**src/rtl/eth_stats_arbiter.sv**
```systemverilog
// Round-robin arbiter that captures one collector snapshot and streams it as an 8-word AXIS packet.
// Optional ESA_SKIP_UNCHANGED_EN: acknowledge but drop snapshots whose stats_id repeats the last one sent.
module eth_stats_arbiter #(
  parameter int C_NUM_PORTS = 4,
  parameter int C_ID_WIDTH  = 4
) (
  input  logic                       clk,
  input  logic                       rst,
  input  logic                       enable,
  input  logic [C_NUM_PORTS-1:0]     req,
  output logic [C_NUM_PORTS-1:0]     ack,
  input  logic [6*C_NUM_PORTS-1:0]   stats_id,
  input  logic [448*C_NUM_PORTS-1:0] rec_data,
  output logic [63:0]                m_axis_tdata,
  output logic                       m_axis_tvalid,
  input  logic                       m_axis_tready,
  output logic                       m_axis_tlast,
  output logic [C_ID_WIDTH-1:0]      m_axis_tdest,
  output logic                       busy
`ifdef ESA_SKIP_UNCHANGED_EN
  ,
  output logic [31:0]                skipped_count
`endif
);

  localparam int IDX_W = (C_NUM_PORTS > 1) ? $clog2(C_NUM_PORTS) : 1;

  typedef enum logic [1:0] {S_IDLE, S_CAPTURE, S_SEND} state_t;

  state_t                 state_reg;
  logic [IDX_W-1:0]       last_grant_reg;
  logic [IDX_W-1:0]       grant_idx_reg;
  logic [2:0]             word_cnt_reg;
  logic [447:0]           rec_reg;
  logic [5:0]             id_reg;
  logic [C_NUM_PORTS-1:0] ack_reg;
  logic [63:0]            tdata_reg;
  logic                   tvalid_reg;
  logic                   tlast_reg;
  logic [C_ID_WIDTH-1:0]  tdest_reg;
  logic                   busy_reg;

  logic [447:0]           rec_arr [C_NUM_PORTS];
  logic [5:0]             id_arr [C_NUM_PORTS];
  logic [63:0]            rec_word [8];
  logic [7:0]             hdr_idx;
  logic                   sel_valid;
  logic [IDX_W-1:0]       sel_idx;
  logic                   skip_hit;

  generate
    for (genvar gi = 0; gi < C_NUM_PORTS; gi++) begin : g_port
      assign rec_arr[gi] = rec_data[448*gi +: 448];
      assign id_arr[gi]  = stats_id[6*gi +: 6];
    end
  endgenerate

  // Word 0 is the header; words 1..7 walk the snapshot from time (MSBs) down to rx_bad.
  assign hdr_idx     = 8'(grant_idx_reg);
  assign rec_word[0] = {hdr_idx, 50'b0, id_reg};
  generate
    for (genvar gi = 1; gi < 8; gi++) begin : g_word
      assign rec_word[gi] = rec_reg[64*(7-gi) +: 64];
    end
  endgenerate

  // Scan from last_grant+1 with wrap; iterating downward lets the nearest requester win.
  always_comb begin
    int p;
    p         = 0;
    sel_valid = 1'b0;
    sel_idx   = '0;
    for (int k = C_NUM_PORTS; k >= 1; k--) begin
      p = int'(last_grant_reg) + k;
      if (p >= C_NUM_PORTS) p = p - C_NUM_PORTS;
      if (req[IDX_W'(p)]) begin
        sel_valid = 1'b1;
        sel_idx   = IDX_W'(p);
      end
    end
  end

`ifdef ESA_SKIP_UNCHANGED_EN
  logic [5:0]             last_id_reg [C_NUM_PORTS];
  logic [C_NUM_PORTS-1:0] id_valid_reg;
  logic [31:0]            skipped_reg;

  assign skip_hit      = id_valid_reg[grant_idx_reg] &&
                         (id_arr[grant_idx_reg] == last_id_reg[grant_idx_reg]);
  assign skipped_count = skipped_reg;

  always_ff @(posedge clk or posedge rst) begin
    if (rst) begin
      for (int i = 0; i < C_NUM_PORTS; i++) last_id_reg[i] <= '0;
      id_valid_reg <= '0;
      skipped_reg  <= '0;
    end else if (state_reg == S_CAPTURE) begin
      if (skip_hit) begin
        if (skipped_reg != 32'hFFFF_FFFF) skipped_reg <= skipped_reg + 32'd1;
      end else begin
        last_id_reg[grant_idx_reg]  <= id_arr[grant_idx_reg];
        id_valid_reg[grant_idx_reg] <= 1'b1;
      end
    end
  end
`else
  assign skip_hit = 1'b0;
`endif

  always_ff @(posedge clk or posedge rst) begin
    if (rst) begin
      state_reg      <= S_IDLE;
      last_grant_reg <= IDX_W'(C_NUM_PORTS - 1);
      grant_idx_reg  <= '0;
      word_cnt_reg   <= '0;
      rec_reg        <= '0;
      id_reg         <= '0;
      ack_reg        <= '0;
      tdata_reg      <= '0;
      tvalid_reg     <= 1'b0;
      tlast_reg      <= 1'b0;
      tdest_reg      <= '0;
      busy_reg       <= 1'b0;
    end else begin
      ack_reg <= '0;
      case (state_reg)
        S_IDLE: begin
          if (enable && sel_valid) begin
            grant_idx_reg <= sel_idx;
            busy_reg      <= 1'b1;
            state_reg     <= S_CAPTURE;
          end
        end
        S_CAPTURE: begin
          ack_reg[grant_idx_reg] <= 1'b1;
          last_grant_reg         <= grant_idx_reg;
          word_cnt_reg           <= '0;
          rec_reg                <= rec_arr[grant_idx_reg];
          id_reg                 <= id_arr[grant_idx_reg];
          tdest_reg              <= C_ID_WIDTH'(grant_idx_reg);
          if (skip_hit) begin
            busy_reg  <= 1'b0;
            state_reg <= S_IDLE;
          end else begin
            state_reg <= S_SEND;
          end
        end
        S_SEND: begin
          // First SEND cycle (the ack cycle) presents the header; then advance per handshake.
          if (!tvalid_reg) begin
            tvalid_reg <= 1'b1;
            tdata_reg  <= rec_word[0];
            tlast_reg  <= 1'b0;
          end else if (m_axis_tready) begin
            if (word_cnt_reg == 3'd7) begin
              tvalid_reg <= 1'b0;
              tlast_reg  <= 1'b0;
              busy_reg   <= 1'b0;
              state_reg  <= S_IDLE;
            end else begin
              word_cnt_reg <= word_cnt_reg + 3'd1;
              tdata_reg    <= rec_word[word_cnt_reg + 3'd1];
              tlast_reg    <= (word_cnt_reg == 3'd6);
            end
          end
        end
        default: state_reg <= S_IDLE;
      endcase
    end
  end

  assign ack           = ack_reg;
  assign m_axis_tdata  = tdata_reg;
  assign m_axis_tvalid = tvalid_reg;
  assign m_axis_tlast  = tlast_reg;
  assign m_axis_tdest  = tdest_reg;
  assign busy          = busy_reg;

endmodule
```
**config.mk**
```make
export PLATFORM = ihp-sg13g2
export DESIGN_NAME = eth_stats_arbiter
export DESIGN_NICKNAME = d
export VERILOG_FILES = /design/src/rtl/eth_stats_arbiter.sv
export SDC_FILE = /design/constraint.sdc
export NUM_CORES = 2
export LEC_CHECK = 0
export CORE_AREA = 18 18 639 642
export CTS_CLUSTER_DIAMETER = 50
export DETAILED_ROUTE_END_ITERATION = 12
export DIE_AREA = 0 0 657 660
export DONT_BUFFER_PORTS = 1
export PLACE_DENSITY = 0.3
export SYNTH_ARGS = -nofsm -noshare
export SYNTH_HDL_FRONTEND = slang
export SYNTH_SLANG_ARGS = --single-unit
export TNS_END_PERCENT = 20
```
**constraint.sdc**
```tcl
create_clock -name clk -period 12.18 [get_ports clk]
set_clock_uncertainty 0.15 [all_clocks]
set_input_delay 1.218 -clock clk [delete_from_list [all_inputs] [get_ports clk]]
set_output_delay 1.218 -clock clk [all_outputs]
set_load 0.03 [all_outputs]
```
Yosys cells after proc, flatten, opt, wreduce, memory -nomap -nowiden
Cells that the tools add are included.
W data, S select, Z words.
{"block": "word_totals", "register_bits": 536, "word_cells": 116}
{"block": "classes", "n_lt_le_gt_ge": 12, "mux": 59, "addsub": 9, "n_reduce_logical": 11, "n_eq_ne": 11, "n_bitwise": 2}
{"cell": "$bmux W448 S2", "count": 1}
{"cell": "$mux W448", "count": 2}
{"cell": "$mux W64", "count": 5}
{"cell": "$bmux W64 S3", "count": 1}
{"cell": "$mux W2", "count": 12}
{"cell": "$mux W1", "count": 23}
{"cell": "$lt A2 B4 Y1 const B", "count": 4}
{"cell": "$ne A2 B2 Y1 const B", "count": 7}
{"cell": "$bmux W6 S2", "count": 1}
{"cell": "$ge A3 B3 Y1 const B", "count": 4}
{"cell": "$mux W6", "count": 2}
{"cell": "$mux W3", "count": 3}
{"cell": "$bmux W1 S2", "count": 4}
{"cell": "$reduce_and A4 Y1", "count": 2}
{"cell": "$sub A2 B1 Y2 const B", "count": 4}
{"cell": "$add A2 B2 Y3 const B", "count": 2}
{"cell": "$eq A3 B3 Y1 const B", "count": 2}
{"cell": "$pmux W2 S3", "count": 1}
{"cell": "$pmux W3 S2", "count": 1}
{"cell": "$reduce_and A5 Y1", "count": 1}
{"cell": "$add A2 B3 Y4 const B", "count": 1}
{"cell": "$ge A4 B3 Y1 const B", "count": 1}
{"cell": "$ge A4 B4 Y1 const B", "count": 1}
{"cell": "$mux W4", "count": 1}
{"cell": "other kinds (15)", "count": 18}

Depth between registers and ports, before layout
{"block": "logic_depth", "word_depth": 13, "ltp_mapped": 9}

Worst setup path before layout
Ideal clock, no wire load.
{"block": "synth_path", "path_kind": "input -> register", "from": "in m_axis_tready", "to": "reg tdata_reg[21] (netlist: m_axis_tdata[21])", "path_slack_ns": 9.962, "required_ns": 11.910, "cell_stages": 9, "n_path_buf": 5, "arrival_ns": 1.948, "cell_sequence": "buf_8 and2_1 buf_4 nand4_1 buf_4 buf_16 buf_16 or2_1 nand3_1"}
{"block": "synth_between", "elab_chain_len": 2}
{"item": "start: declaration", "line_no": "16", "rtl": "input logic m_axis_tready,"}
{"item": "$ne A2 B2 Y1 (no line)"}
{"item": "$reduce_and A3 Y1 (no line)"}
{"item": "end signal: assignment", "line_no": "152", "rtl": "tdata_reg <= rec_word[0];"}
{"item": "end signal: assignment", "line_no": "162", "rtl": "tdata_reg <= rec_word[word_cnt_reg + 3'd1];"}
{"item": "end: declaration", "line_no": "37", "rtl": "logic [63:0] tdata_reg;"}
Every way passes these cells.
A chain may end at the register's enable or synchronous reset.

Worst setup path in the final report
{"block": "layout_path", "from": "reg grant_idx_reg[1]", "to": "reg rec_reg[273]"}
{"block": "layout_between", "elab_chain_len": 4}
{"item": "start: declaration", "line_no": "32", "rtl": "logic [IDX_W-1:0] grant_idx_reg;"}
{"item": "start signal: assignment", "line_no": "129", "rtl": "grant_idx_reg <= sel_idx;"}
{"item": "$not A2 Y3 (not written as such)", "line_no": "138", "rtl": "rec_reg <= rec_arr[grant_idx_reg];"}
{"item": "$bmux W448 S2", "line_no": "138"}
{"item": "$mux W448 (not written as such) (2 in a row)", "line_no": "138"}
{"item": "end signal: assignment", "line_no": "138"}
{"item": "end: declaration", "line_no": "34", "rtl": "logic [447:0] rec_reg;"}
Every way passes these cells. The select of a mux whose other input is x is not followed.

==> results.md <==
- Initial antenna violation count: 92
- Startpoint Class: flop
- Max-cap viol count: 0
- Synth cell types: 33
- Area share of the largest cell type after synthesis: 41.6%
- Cts bufs inserted: 127
- Well Taps: 0
- Worst slew pin tran: 873 ps
- Vias in the first global route: 25,900
- Commonest cells after routing, fill and taps aside: dfrbpq_1 (536), mux2_1 (529), mux4_1 (510), buf_1 (396), buf_16 (144)
- Total chip power: 10.9 mW
- Die area: 0.434 mm^2
- Worst-path clk slew: 20 ps
- WP data required: 12,290 ps
- Synthesized area per cell: 28.0 um^2
- Final setup fails: 0
- Final GP Congestion: 0.738
- DR vias: 23,200
- Grt ovf: 0
- Area leader, netlist: dfrbpq_1
- Post-layout net count: 4,353
- Critical Path Sink Type: flop
- Final min period: 4530 ps
- Hold Crit Class: flop to flop
- Final Max Tran Viols: 0
- Core footprint: 0.385 mm^2
- Power density over cell area: 157 mW/mm^2
- Global routing usage on Metal2: 16.6%
- Vias per inst: 8.78
- Clock sink count: 536
- Die height: 660 um
- Iter 0 DRT Violations: 1,236
- Max clock buf depth: 3
- Worst endpoint data arrival time: 4640 ps
- FF-to-FF setup slack: 7650 ps
- Peak supply drop: 1.31 mV
- Syn-to-layout area delta: 10.2%
- Metal3 Routed Length: 152 mm
- R2r endpoint: rec_reg[273]
- Core Rows: 164
- Grt Metal3 use: 15.9%
- CP max FO: 8
- Top Usage Layer GRT: Metal2
- Wl on Metal2: 130 mm
- Hold Path Cell Cnt: 2
- Setup TNS: 0 ps
- Crit Path Class: flop to flop
- Peak Freq: 0.221 GHz
- GR Util All Layers: 8.33%
- DR pass1 iterations: 5
- IO Port Bufs: 0
- Synthesized area: 0.0631 mm^2
- Yosys reg bits: 536
- CTS tree: built
- Worst Reg-to-Reg Cells: 11
- Root buffer cell: buf_16
- RSZ-0062 raised after global routing: no
- Routed wire length: 292 mm
- DR WL Metal4: 6.47 mm
- R2r startpoint: grant_idx_reg[1]
- Status: complete, but fails checks
- CTS HTree Levels: 4
- Crit share post-route: 37.2%
- Final HPWL DP: 262 mm
- Fraction of layout instances using a drive strength above 1: 7.75%
- WHS Endpoint: m_axis_tdata[3]
- Detail Route Antenna Nets: 0
- Fin. Hold Viols: 0
- First-pass GRT wire length: 359 mm
- Hold Startpoint: id_reg[3]
- Max-fanout violation count: 1
- Post-Synthesis Cells: 2,252
- Synth area leaders: dfrbpq_1 (42%), mux4_1 (31%), mux2_1 (15%), buf_4 (2.3%), buf_8 (2.0%)
- Sequential fraction of the synthesis area: 41.6%
- Commonest non-fill, non-tap cell in the layout: dfrbpq_1
- Metal4 Use GR: 0.539%
- Failing checks: max-fanout violations
- DRC: 0
- Initial cell density of the core: 16.4%
- Leakage power: 20,200 nW
- Wire per inst: 110 um
- Setup bufs post-CTS: 0
- Worst skew pair latency: 390 ps
- Post-CTS resize count: 0
- Slew HR: 65.2%
- Largest net degree at the start of global routing: 17
- Hold Buf Count CTS: 0
- Synth Warn #: 1
- Die Wd: 657 um
- Max reg flops: 448
- Boundary pin count: 1,899
==> critical path: stages (launching register included) <==
cell	delay [ps]
dfrbpq_1	370
buf_1	440
buf_1	390
buf_1	360
buf_1	350
buf_1	360
buf_1	360
buf_1	370
buf_1	360
buf_1	390
mux4_1	340
mux2_1	130
==> power breakdown <==
| part | internal [mW] | switching, mW |
|---|---|---|
| sequential | 3.60 | 0.494 |
| clock | 1.81 | 0.752 |
| combinational | 2.43 | 1.85 |
| total | 7.84 | 3.09 |
==> synth_stat cells, drive strengths merged <==
| library cell | number |
|---|---|
| buf | 249 |
| tielo | 1 |
| inv | 11 |
| nand4 | 2 |
| and2 | 7 |
| nor2 | 9 |
| nand2b | 5 |
| mux2 | 529 |
| a21oi | 6 |
| nand3 | 122 |
| a221oi | 2 |
| dfrbpq | 536 |
| or4 | 3 |
| xnor2 | 1 |
| a21o | 12 |
| mux4 | 510 |
| o21ai | 10 |
| nand3b | 11 |
| and3 | 2 |
| or2 | 56 |
| nor4 | 3 |
| nor2b | 12 |
| nand2 | 71 |
| nor3 | 8 |
| a22oi | 74 |
==> logic make-up (layout without fill, tap and decap cells) <==
group                     after synthesis  in the layout  synth area share, %
buffers and inverters                 260            625                 6.20
DFF                                   536            536                 41.6
AOI/OAI and AO/OA                     104            104                 1.79
xor gates and xnor gates                1              1               0.0230
and+or+nand+nor                       311            311                 4.41
other                                   1             25               0.0115
muxes                                1039           1039                 46.0
==> stage by stage <==
step	setup slack (ps)	cells	hold WS, ps	util (%)	instance area (um^2)
floorplan	1610	2253	130	-	63200
global placement	7580	2400	157	16.2	62200
detailed placement	7440	2400	159	16.2	62200
CTS	7420	2618	167	18.1	69400
global route	7290	2637	170	18.1	69600
finish	7650	2641	160	18.1	69600
==> worst max-delay path by stage <==
stage / start / endpoint / cells after the start
4_1_cts: grant_idx_reg[1] / rec_reg[257] / 11
3_5_place_dp: grant_idx_reg[1] / rec_reg[273] / 11
2_1_floorplan: rst / ack[0] / 1
5_1_grt: grant_idx_reg[1] / rec_reg[273] / 11
6_report: grant_idx_reg[1] / rec_reg[273] / 11
3_3_place_gp: grant_idx_reg[1] / rec_reg[403] / 11
==> layout make-up <==
cell class | instances | area, um^2
antenna | 23 | 125
multi-input combinational | 1455 | 33000
clock buffer | 156 | 6810
clock inverter | 62 | 464
sequential | 536 | 26300
tie | 2 | 14.5
timing repair buffer | 396 | 2870
fill | 26800 | 315000
inverter | 11 | 61.7
==> per-layer routing <==
metal | vias up | part of all wire (%)
Metal5 | - | 1.2
Metal4 | 188 | 2.2
Metal3 | 629 | 52
Metal2 | 11600 | 44
Metal1 | 10700 | -
No activity file was read; power rests on OpenSTA's default activity.
